## src/rtl/craps_pkg.sv

```systemverilog
// Shared types and constants for the craps game controller.
// The craps set is a 16-bit mask indexed by the dice sum.
package craps_pkg;

   typedef enum logic [1:0] {
      COME_OUT = 2'd0,
      POINT    = 2'd1,
      WIN      = 2'd2,
      LOSE     = 2'd3
   } craps_state_t;

   localparam int SUM_W = 4;
   localparam logic [SUM_W-1:0] SUM_MIN = 4'd2;
   localparam logic [SUM_W-1:0] SUM_MAX = 4'd12;
   localparam logic [SUM_W-1:0] SEVEN   = 4'd7;
   localparam logic [SUM_W-1:0] ELEVEN  = 4'd11;

   localparam logic [15:0] CRAPS_MASK = 16'h100C;  // bits 2, 3 and 12

   function automatic logic is_craps(input logic [SUM_W-1:0] s);
      return CRAPS_MASK[s];
   endfunction

endpackage

```

## src/rtl/craps_classify.sv

```systemverilog
// Combinational rule decode for one roll: legality plus win/lose outcome
// for the current phase (come-out or point).
module craps_classify
   import craps_pkg::*;
(
   input  logic [SUM_W-1:0] sum,
   input  logic             in_point,
   input  logic [SUM_W-1:0] point,
   output logic             is_legal,
   output logic             is_win,
   output logic             is_lose
);

   always_comb begin
      is_legal = (sum >= SUM_MIN) && (sum <= SUM_MAX);
      is_win   = 1'b0;
      is_lose  = 1'b0;
      if (is_legal) begin
         if (in_point) begin
            is_win  = (sum == point);
            is_lose = (sum == SEVEN);
         end else begin
            is_win  = (sum == SEVEN) || (sum == ELEVEN);
            is_lose = is_craps(sum);
         end
      end
   end

endmodule

```

## src/rtl/craps_controller.sv

```systemverilog
// Craps game FSM fed by the dice adder: tracks come-out/point/win/lose,
// the stored point and saturating roll/win/loss tallies. All outputs registered.
module craps_controller
   import craps_pkg::*;
#(
   parameter int CNT_W = 8
) (
   input  logic             clk,
   input  logic             rst,
   input  logic             roll_valid,
   input  logic [SUM_W-1:0] sum,
   input  logic             new_game,
   output logic [1:0]       state,
   output logic [SUM_W-1:0] point,
   output logic             point_set,
   output logic             win,
   output logic             lose,
   output logic             game_over,
   output logic             sum_err,
   output logic [CNT_W-1:0] roll_count,
   output logic [CNT_W-1:0] win_count,
   output logic [CNT_W-1:0] loss_count
);

   craps_state_t st;
   logic         is_legal, is_win, is_lose;
   logic         in_play;

   assign in_play = (st == COME_OUT) || (st == POINT);

   craps_classify u_classify (
      .sum      (sum),
      .in_point (st == POINT),
      .point    (point),
      .is_legal (is_legal),
      .is_win   (is_win),
      .is_lose  (is_lose)
   );

   always_ff @(posedge clk) begin
      if (rst) begin
         st         <= COME_OUT;
         point      <= '0;
         game_over  <= 1'b0;
         sum_err    <= 1'b0;
         roll_count <= '0;
         win_count  <= '0;
         loss_count <= '0;
      end else begin
         game_over <= 1'b0;
         // illegal sums are flagged even when the roll itself is dropped
         sum_err   <= roll_valid && !is_legal;
         if (new_game) begin
            st         <= COME_OUT;
            point      <= '0;
            roll_count <= '0;
         end else if (roll_valid && is_legal && in_play) begin
            if (roll_count != '1)
               roll_count <= roll_count + CNT_W'(1);
            if (is_win) begin
               st        <= WIN;
               game_over <= 1'b1;
               if (win_count != '1)
                  win_count <= win_count + CNT_W'(1);
            end else if (is_lose) begin
               st        <= LOSE;
               game_over <= 1'b1;
               if (loss_count != '1)
                  loss_count <= loss_count + CNT_W'(1);
            end else if (st == COME_OUT) begin
               st    <= POINT;
               point <= sum;
            end
         end
      end
   end

   assign state     = st;
   assign point_set = (st == POINT);
   assign win       = (st == WIN);
   assign lose      = (st == LOSE);

endmodule

```

## config.mk

```make
export PLATFORM = asap7
export DESIGN_NAME = craps_controller
export DESIGN_NICKNAME = d
export VERILOG_FILES = /design/src/rtl/craps_pkg.sv /design/src/rtl/craps_classify.sv /design/src/rtl/craps_controller.sv
export SDC_FILE = /design/constraint.sdc
export NUM_CORES = 1
export LEC_CHECK = 0
export BUFFER_PORTS_ARGS = -buffer_cell BUFx2_ASAP7_75t_R
export CAP_MARGIN = 5
export CORE_UTILIZATION = 51
export CORNER = BC
export CTS_BUF_LIST = BUFx8_ASAP7_75t_R
export DETAILED_ROUTE_END_ITERATION = 10
export GPL_ROUTABILITY_DRIVEN = 0
export PLACE_DENSITY = 0.78
export SYNTH_ARGS = -nofsm -noshare
export SYNTH_HDL_FRONTEND = slang
export SYNTH_HIERARCHICAL = 1
export SYNTH_MINIMUM_KEEP_SIZE = 0
export SYNTH_SLANG_ARGS = --single-unit
```

## constraint.sdc

```tcl
# times in ps, capacitances in fF
create_clock -name clk -period 250 [get_ports clk]
set_input_delay 50 -clock clk [delete_from_list [all_inputs] [get_ports clk]]
set_output_delay 50 -clock clk [all_outputs]
set_load 5 [all_outputs]
```

==> results of run 1 <==
cells by family after synthesis:
family | count (synthesis) | share of synthesized area
flip-flops | 32 | 0.374
buffers and inverters | 51 | 0.104
AND/OR/NAND/NOR | 80 | 0.304
AO/OA/AOI/OAI | 41 | 0.190
XOR/XNOR | 4 | 0.0281
per-layer routing:
| layer | track usage | part of all wire | vias up |
|---|---|---|---|
| M3 | 0.136 | 0.47 | 107 |
| M7 | 0 | 0 | - |
| M6 | 0 | 0 | 0 |
| M5 | 0.0385 | 0.053 | 2 |
| M2 | 0.155 | 0.38 | 1015 |
| M4 | 0.0304 | 0.093 | 33 |
| M1 | - | - | 804 |
through the flow:
| stage | utilization | setup WS, ps | std cells | power [mW] |
|---|---|---|---|---|
| 6_report | 0.664 | 17.5 | 308 | 0.444 |
| 5_1_grt | 0.664 | 11.1 | 308 | 0.454 |
| 4_1_cts | 0.664 | 18.1 | 308 | 0.446 |
| 3_5_place_dp | 0.638 | 1.01 | 301 | 0.255 |
| 3_3_place_gp | 0.638 | 1.55 | 301 | 0.255 |
| 2_1_floorplan | - | 1.84 | 208 | 0.240 |
layout by cell type, fill, tap and decap left out, types with 2 or more instances in the layout:
| cell | count |
|---|---|
| AOI211x1 | 2 |
| OR3x1 | 11 |
| BUFx8 | 7 |
| OA211x2 | 18 |
| OA21x2 | 3 |
| BUFx2 | 42 |
| AOI21x1 | 3 |
| OR2x2 | 5 |
| OR5x1 | 6 |
| NOR2x1 | 13 |
| OR4x1 | 14 |
| NAND2x1 | 12 |
| INVx1 | 40 |
| XNOR2x1 | 4 |
| DFFHQNx1 | 32 |
| AO21x1 | 4 |
| AND3x1 | 13 |
| BUFx3 | 10 |
| OAI21x1 | 10 |
worst max path at each step:
stage / depth (start not counted) / startpoint / to
2_1_floorplan: 10 / state[0]$_SDFFE_PP0P_ / loss_count[3]$_SDFFE_PP0P_
3_3_place_gp: 9 / sum[2] / loss_count[4]$_SDFFE_PP0P_
3_5_place_dp: 9 / sum[2] / loss_count[4]$_SDFFE_PP0P_
4_1_cts: 10 / state[0]$_SDFFE_PP0P_ / loss_count[4]$_SDFFE_PP0P_
5_1_grt: 10 / state[0]$_SDFFE_PP0P_ / loss_count[4]$_SDFFE_PP0P_
6_report: 10 / state[0]$_SDFFE_PP0P_ / loss_count[4]$_SDFFE_PP0P_
power by group through the flow:
stage,clock network (mW),registers [mW],logic [mW]
after global placement,0,0.205,0.0498
after global routing,0.202,0.200,0.0523
final,0.194,0.200,0.0501
after floorplan,0,0.206,0.0346
after CTS,0.196,0.200,0.0502
after detailed placement,0,0.205,0.0499
worst reg2reg max path, delay by kind of cell, from the launching register on:
kind	cells	stage delay [ps]
DFF	1	40
AOI/OAI and AO/OA	3	45
and+or+nand+nor	4	94
buffers and inverters	3	43
sequential cells by signal (all words and copies together) (netlist names):
register	cells
loss_count	8
point	4
sum_err	1
roll_count	8
win_count	8
state	2
game_over	1
area by class of cell:
class / instances / area, µm² / share of cell area
Clock buffer: 7 / 1.22 / 0.0395
Inverter: 41 / 1.81 / 0.0584
Multi-Input combinational cell: 125 / 13.1 / 0.422
Sequential cell: 32 / 9.33 / 0.301
Tap cell: 50 / 1.46 / 0.0471
Timing Repair Buffer: 53 / 4.08 / 0.132
==> impl_results.md, run 1 <==
- Status: complete, no violations
- Main synth FF type: DFFHQNx1
- Post-Route WL: ~450 µm
- Vias post-DR: between 1,500 and 2,000
- Inserted Diodes: 0
- Tightest Pin Transition: between 70 and 80 ps
- Largest net degree at the start of global routing: 16
- Flop-to-flop setup slack: 18 ps
- Critical path class: reg -> reg
- CTS Sinks: 32
- Site Rows: 25
- First-pass DRT Iterations: 2
- Wl on M2: roughly 170 µm
- CP Capture Type: flop
- Hold Crit Class: in -> reg
- Yosys reg bits: 32
- Max Clock Freq: between 4 and 5 GHz
- CTS H-tree depth: 2
- Hold path depth: 2
- Post-DP Area: about 30 µm²
- Mean Syn Cell Area: ~0.12 µm²
- M4 Wirelength: about 42 µm
- Die footprint: 80.8 µm²
- Sw Share: 0.222
- Pleak: between 15 and 20 nW
- Worst-path clk slew: roughly 11 ps
- CTS tree: built
- # setup viols final: 0
- Hold path startpoint: rst
- CP max stage delay: a little over 40 ps
- Die height: 8.99 µm
- Fin. Hold Viols: 0
- Setup_tns: 0 ps
- Vias/cell: between 6 and 7
- Worst r2r path cells: 10
- Reg2reg end: loss_count[4]$_SDFFE_PP0P_
- Vias in the first global route: between 1,500 and 2,000
- Synth area leader: DFFHQNx1
- First-pass GRT wire length: approximately 750 µm
- Max cap viols: 0
- Gr usage total: 0.0735
- Pwr/cell area: roughly 14,000 nW/µm²
- Count leader, synth: INVx1
- Crit-path cells: INVx2 > AND2x4 > AND3x1 > AO21x1 > AO32x1 > INVx1 > OR4x1 > BUFx3 > OR4x1 > AOI211x1
- Clock skew: roughly 1.1 ps
- Drt first-iter violations: 46
- Worst Path Max Fanout: 5
- Critical Path Most Common Cell: OR4x1
- Tcrit/Tclk final: 0.930
- Num CTS Buffers: 5
- RSZ-0062 raised after global routing: false
- CP bufs+invs: 3
- Post-Syn Area: 24.9 µm²
- Ranking of synthesized cells by area: DFFHQNx1 (37%), OA211x2 (8.4%), INVx1 (7.2%)
- Root Buffer: BUFx8
- Commonest cells in the netlist: INVx1 (41), DFFHQNx1 (32), OA211x2 (18), OR4x1 (14)
- Syn Inst Count: 208
- Nets: ~270
- Area Growth Syn to Fin: 24.2%
- Initial Util: 0.534
- Drt wl/cell: around 1.5 µm
- Crit path max-delay cell type: DFFHQNx1
- Crit start category: flop
- Fin area: slightly above 30 µm²
- Critical R2R Launch: state[0]$_SDFFE_PP0P_
- Worst skew pair latency: approximately 35 ps
- DIE WIDTH: about 9 µm
- Yosys top cell area share: 0.374
- Register area share after synthesis: 0.374
- Share of layout cells above drive strength 1: 0.349
- Clk network pwr share: 0.437
- Hold Path Sink: loss_count[7]$_SDFFE_PP0P_
- # Post-CTS Setup Buffers: 0
- M3 routed WL: around 210 µm
- DRC errors left: 0
- Worst path top cell family by delay: simple AND/OR/NAND/NOR gates
- Min Hold Slack: approximately 26 ps
- Slew HR: 0.777
- Crit path time final: approximately 230 ps
- Net Sw Power: a little under 100 µW
- IO buf count: 42
- Layout fillers: approximately 260
- DRT antenna net count: 0
- Yosys warns: 33
- Post-cts repair resize count: 0
- Internal: 345 µW
- Post-Syn Nets: around 220
- Worst VDD drop: between 4 and 5 mV
- Deepest clock path buffer count: 2
- Sequential Power Share: 0.450
- Core Box Area: between 40 and 50 µm²
- Synth cell types: 24
- Top Ports: 43
- Slew Limit Fails: 0
- Estimated wirelength of the detail-placed design: around 350 µm
- Synth async-reset ratio: 0
- Combinational Power Share: 0.113
- Grt ovf: 0
- Hold_buf cts: 0
- CP Data Arrival Time: 258 ps
- WP data required: 275 ps
(Power assumes the default switching activity.)
==> inputs of run 2 (changes only) <==
- CORE_UTILIZATION: 51 -> 30
- PLACE_DENSITY: 0.78 -> 0.52
==> run 2 against run 1 <==
Effect of this change:
- flip-flop and latch count is the same
- utilization shrank 28 points
- non-clock buffer count shrank 1
- sequential power is essentially flat
- wire length grew 9.9%
- register-to-register slack is essentially flat
- first-iteration DRC count grew 67%
- via count grew 0.61%
- final cell count grew 5.2%
- design area grew 1.5%
- critical path depth is the same
- die area grew 53%
==> impl_results.md, run 2 (synthesis results as in run 1) <==
- Status: complete, no violations
- Setup_tns: 0 ps
- Worst VDD drop: roughly 4 mV
- CTS Sinks: 32
- # setup viols final: 0
- Crit path max-delay cell type: DFFHQNx1
- Estimated wirelength of the detail-placed design: about 380 µm
- Critical R2R Launch: state[0]$_SDFFE_PP0P_
- Die height: 11.1 µm
- Critical path class: reg -> reg
- Gr usage total: 0.0499
- Max cap viols: 0
- Hold_buf cts: 0
- Slew HR: 0.767
- CP Data Arrival Time: between 200 and 300 ps
- Pwr/cell area: between 10,000 and 15,000 nW/µm²
- Sequential Power Share: 0.444
- CP max stage delay: around 40 ps
- First-pass DRT Iterations: 2
- Vias in the first global route: 1,811
- Hold path startpoint: rst
- # Post-CTS Setup Buffers: 0
- Largest net degree at the start of global routing: 16
- Worst Path Max Fanout: 5
- Die footprint: ~120 µm²
- Combinational Power Share: 0.109
- CP bufs+invs: 3
- Drt first-iter violations: between 70 and 80
- Clock skew: 1.51 ps
- Core Box Area: 80.8 µm²
- Top Ports: between 40 and 50
- DRC errors left: 0
- Post-Route WL: roughly 500 µm
- Post-cts repair resize count: 0
- Clk network pwr share: 0.448
- Root Buffer: BUFx8
- Final worst slack: approximately 18 ps
- Biggest registers after layout: loss_count (8), roll_count (8), win_count (8)
- DRT antenna net count: 0
- CP startpoint: state[0]$_SDFFE_PP0P_
- Slew Limit Fails: 0
- Share of layout cells above drive strength 1: 0.349
- Net Sw Power: 105 µW
- DIE WIDTH: ~11 µm
- Critical Path Most Common Cell: OR4x1
- Sw Share: 0.232
- Grt ovf: 0
- Nets: 265
- Crit-path cells: INVx2 > AND2x4 > AND3x1 > AO21x1 > AO32x1 > INVx1 > OR4x1 > BUFx6f > OR4x1 > AOI211x1
- Num CTS Buffers: 5
- Internal: 345 µW
- CP Capture Type: flop
- Most frequent cells in the layout: BUFx2 (42), INVx1 (40), DFFHQNx1 (32), OA211x2 (18), OR4x1 (14)
- RSZ-0062 raised after global routing: false
- WP data required: 275 ps
- CTS H-tree depth: 2
- Inserted Diodes: 0
- Worst-path clk slew: 11 ps
- Tightest Pin Transition: about 74 ps
- Dpl ws: 0.668 ps
- Crit path time final: 232 ps
- IO buf count: 42
- Crit start category: flop
- Tcrit/Tclk final: 0.929
- First-pass GRT wire length: 798 µm
- CTS tree: built
- Max Clock Freq: between 4 and 5 GHz
- Worst skew pair latency: 36 ps
- Worst path top cell family by delay: simple AND/OR/NAND/NOR gates
- Drt wl/cell: 1.54 µm
- Area Growth Syn to Fin: 26.0%
- Vias post-DR: just under 2,000
- Pleak: 19.6 nW
- Vias/cell: a little over 6
- Deepest clock path buffer count: 2
- Layout fillers: 463
- Commonest non-fill, non-tap cell in the layout: BUFx2
- Hold Crit Class: in -> reg
- Site Rows: 33
- Initial Util: 0.308
- Fin. Hold Viols: 0
-- run 2: changes by cell type in the layout (fill, tap and decap cells not counted), sizes merged --
cell and change:
INV +1, BUF -1
-- run 2: worst paths after layout --
| kind | endpoint | slack, ps | depth (start not counted) |
|---|---|---|---|
| setup / recovery | loss_count[4]$_SDFFE_PP0P_ | 18 | 10 |
| hold / removal | loss_count[7]$_SDFFE_PP0P_ | 26 | 2 |
| setup reg to reg | loss_count[4]$_SDFFE_PP0P_ | 18 | 10 |
| hold reg to reg | win_count[5]$_SDFFE_PP0P_ | 41 | 1 |
-- run 2: area by class of cell --
class	instances	area, µm²	share of cell area
tap	66	1.92	0.0613
timing repair buffer	52	3.99	0.127
clock buffer	7	1.22	0.0390
multi-input combinational	125	13.1	0.416
inverter	41	1.81	0.0575
sequential	32	9.33	0.297
clock inverter	1	0.0729	0.00232
-- run 2: power by group through the flow --
stage,clock (mW),sequential (mW),combinational (mW)
finish,0.202,0.200,0.0489
CTS,0.205,0.200,0.0492
global route,0.211,0.200,0.0514
detailed placement,0,0.205,0.0491
floorplan,0,0.206,0.0346
global placement,0,0.205,0.0491
-- run 2: worst register-to-register path, stage by stage, from the launching register on --
cell and delay [ps]:
DFFHQNx1 40, INVx2 12, AND2x4 17, AND3x1 19, AO21x1 11, AO32x1 23, INVx1 12, OR4x1 32
BUFx6f 18, OR4x1 27, AOI211x1 11
-- run 2: layer usage --
| layer | routed length [µm] | track usage | vias up |
|---|---|---|---|
| M7 | 0 | 0 | - |
| M3 | 232 | 0.0939 | 106 |
| M5 | 23 | 0.0193 | 0 |
| M6 | 0 | 0 | 0 |
| M1 | - | - | 803 |
| M4 | 35 | 0.0225 | 29 |
| M2 | 207 | 0.109 | 1035 |
-- run 2: metrics by stage --
step	hold slack (ps)	utilization	total power [mW]	area, µm²	instances
2_1_floorplan	38.6	-	0.240	25.0	208
3_3_place_gp	40.9	0.373	0.255	30.1	316
3_5_place_dp	40.6	0.373	0.255	30.1	316
4_1_cts	26.3	0.389	0.454	31.4	324
5_1_grt	26.6	0.389	0.462	31.4	324
6_report	26.2	0.389	0.450	31.4	324
==> inputs of run 3 (changes only) <==
- ABC_AREA: not set -> 1
- PLACE_DENSITY: 0.52 -> 0.51
==> run 3 against run 2 <==
Effect of this change:
- worst setup slack better by 3.9 ps
- total power is 1.0% higher
- non-clock buffer count fell by 4
- maximum frequency up 1.7%
- utilization decreased by 1.6 points
- combinational power rose by 44%
- via count increased by 2.3%
- wire length grew 8.2%
- first-iteration DRC count down 70%
- area after synthesis rose by 25%
- sequential power barely moved
- largest power group is now registers
==> impl_results.md, run 3 <==
- Share of layout cells above drive strength 1: 0.342
- Non-Filler Instances: roughly 380
- CTS Sinks: 32
- Slew Limit Fails: 0
- Synth async-reset ratio: 0
- CTS H-tree depth: 2
- Worst VDD drop: about 4.4 mV
- Core Box Area: around 100 µm²
- First-pass GRT wire length: 914 µm
- Vias in the first global route: roughly 2,000
- WP data required: around 280 ps
- Crit path max-delay cell type: DFFHQNx2
- Slew HR: 0.778
- Crit-path cells: INVx6 > NOR2x2 > AOI21x1 > AOI21x1 > NAND2x2 > NOR2x2 > INVx2 > NAND2x1 > NOR2x1 > NAND2x2 > NOR2x2 > XOR2x2 > NOR2x2
- Count leader, synth: INVx1
- First-pass DRT Iterations: 2
- Inserted Diodes: 0
- # setup viols final: 0
- Hold Crit Class: in -> reg
- Num CTS Buffers: 5
- Post-Syn Area: around 31 µm²
- Worst skew pair latency: 35 ps
- Pwr/cell area: about 12,000 nW/µm²
- Yosys warns: 33
- Ranking of synthesized cells by area: DFFHQNx1 (30%), AOI21x1 (10%), NAND2x1 (9.6%)
- RSZ-0062 raised after global routing: false
- Max Clock Freq: around 4.4 GHz
- Vias post-DR: between 2,000 and 2,500
- Clock skew: around 1.5 ps
- Main synth FF type: DFFHQNx1
- Hold_buf cts: 0
- Sw Share: 0.267
- Net Sw Power: roughly 120 µW
- Synth area leader: DFFHQNx1
- Grt ovf: 0
- DRC errors left: 0
- Top Ports: 43
- Dpl ws: a little under 3 ps
- Register area share after synthesis: 0.300
- Post-Route WL: roughly 540 µm
- Root Buffer: BUFx8
- # Post-CTS Setup Buffers: 0
- Combinational Power Share: 0.155
- Gr usage total: 0.0474
- Yosys reg bits: 32
- Drt first-iter violations: 23
- CP Capture Type: flop
- Deepest clock path buffer count: 2
- Area Growth Syn to Fin: 20.9%
- Worst path top cell family by delay: simple AND/OR/NAND/NOR gates
- Site Rows: 37
- Drt wl/cell: around 1.4 µm
- DRT antenna net count: 0
- Synth cell types: 25
- Syn Inst Count: ~260
- Post-Syn Nets: 266
- Setup_tns: 0 ps
- Commonest cells in the netlist: INVx1 (46), NAND2x1 (34), DFFHQNx1 (32), NOR2x1 (31), AOI21x1 (27)
- Tcrit/Tclk final: 0.914
- Worst Path Max Fanout: 7
- Number of instances in the placed design: between 300 and 400
- Die footprint: 148 µm²
- Final Power: 455 µW
- Min Hold Slack: roughly 30 ps
- Initial Util: 0.308
- CP max stage delay: roughly 50 ps
- Layout fillers: about 530
- Estimated wirelength of the detail-placed design: approximately 430 µm
- Fin. Hold Viols: 0
- Yosys top cell area share: 0.300
- Crit start category: flop
- Sequential Power Share: 0.444
- Pleak: ~22 nW
- Crit path time final: roughly 230 ps
- Worst-path clk slew: 11 ps
- Mean Syn Cell Area: around 0.12 µm²
- Final worst slack: between 20 and 25 ps
- Biggest registers after layout: loss_count (8), roll_count (8), win_count (8)
- Max cap viols: 0
- M4 Wirelength: 42 µm
- M3 routed WL: ~240 µm
- CP Data Arrival Time: around 250 ps
- Tightest Pin Transition: 71.0 ps
- Nets: between 300 and 400
- Post-cts repair resize count: 0
- Wl on M2: 240 µm
- DIE WIDTH: ~12 µm
- Status: complete, no violations
- Commonest non-fill, non-tap cell in the layout: INVx1
- Die height: approximately 12 µm
- CP bufs+invs: 2
- Most frequent cells in the layout: INVx1 (48), BUFx2 (42), NAND2x1 (34), DFFHQNx1 (31), NOR2x1 (30)
- Clk network pwr share: 0.401
- Critical Path Most Common Cell: NOR2x2
- Critical path class: reg -> reg
- CTS tree: built
- Vias/cell: between 5 and 6
- Largest net degree at the start of global routing: 15
- Internal: around 330 µW
- IO buf count: 42
-- run 3: changes by cell type after synthesis, moves of 11 or more --
cell,delta
NAND2x1,+22
NOR2x1,+18
AOI21x1,+24
OA211x2,-18
OR3x1,-11
NOR2x2,+12
OR4x1,-13
XOR2x2,+15
-- run 3: power groups by stage --
stage,Sequential [mW],Clock (mW),Combinational [mW]
detailed placement,0.207,0,0.0715
global route,0.202,0.192,0.0745
finish,0.202,0.182,0.0706
CTS,0.202,0.185,0.0717
floorplan,0.207,0,0.0566
global placement,0.207,0,0.0715
-- run 3: metrics by stage --
stage	cell area (µm²)	util
floorplan	31.1	-
global placement	36.4	0.361
detailed placement	36.4	0.361
CTS	37.6	0.372
global route	37.6	0.372
finish	37.6	0.372
-- run 3: final timing paths --
check                             start                    endpoint  slack (ps)  depth (start not counted)
max               state[1]$_SDFFE_PP0P_  loss_count[0]$_SDFFE_PP0P_          22                         13
min                          roll_valid          sum_err$_SDFF_PP0_          30                          2
max reg2reg       state[1]$_SDFFE_PP0P_  loss_count[0]$_SDFFE_PP0P_          22                         13
min reg2reg  loss_count[7]$_SDFFE_PP0P_  loss_count[7]$_SDFFE_PP0P_          40                          1
-- run 3: cell type report --
type | count | area, µm² | share of cell area
repair buffers | 48 | 3.59 | 0.0955
inverters | 54 | 2.64 | 0.0703
multi-input cells | 168 | 18.7 | 0.498
clock buffers | 6 | 1.05 | 0.0280
well taps | 74 | 2.16 | 0.0575
clock inverters | 2 | 0.0875 | 0.00233
flip-flops and latches | 32 | 9.35 | 0.249
-- run 3: kinds of logic (layout without fill, tap and decap cells) --
kind of cell	after synthesis	after routing	share of synthesized area
flip-flops	32	32	0.300
AND/OR/NAND/NOR	94	94	0.312
XOR/XNOR	16	16	0.0831
buffers and inverters	58	110	0.0995
AO/OA/AOI/OAI	58	58	0.205
-- run 3: layer usage --
metal  part of all wire  global-route usage  vias up
M6                    0                   0        0
M5                0.032              0.0149        0
M1                    -                   -      887
M4                0.078              0.0222       24
M7                    0                   0        -
M3                 0.44              0.0867       63
M2                 0.45               0.110     1045
-- run 3: worst reg2reg max path, delay by kind of cell, from the launching register on --
kind	cells	stage delay (ps)
AOI/OAI and AO/OA	2	28
xor gates and xnor gates	1	30
buffers and inverters	2	20
DFF	1	50
and+or+nand+nor	8	93
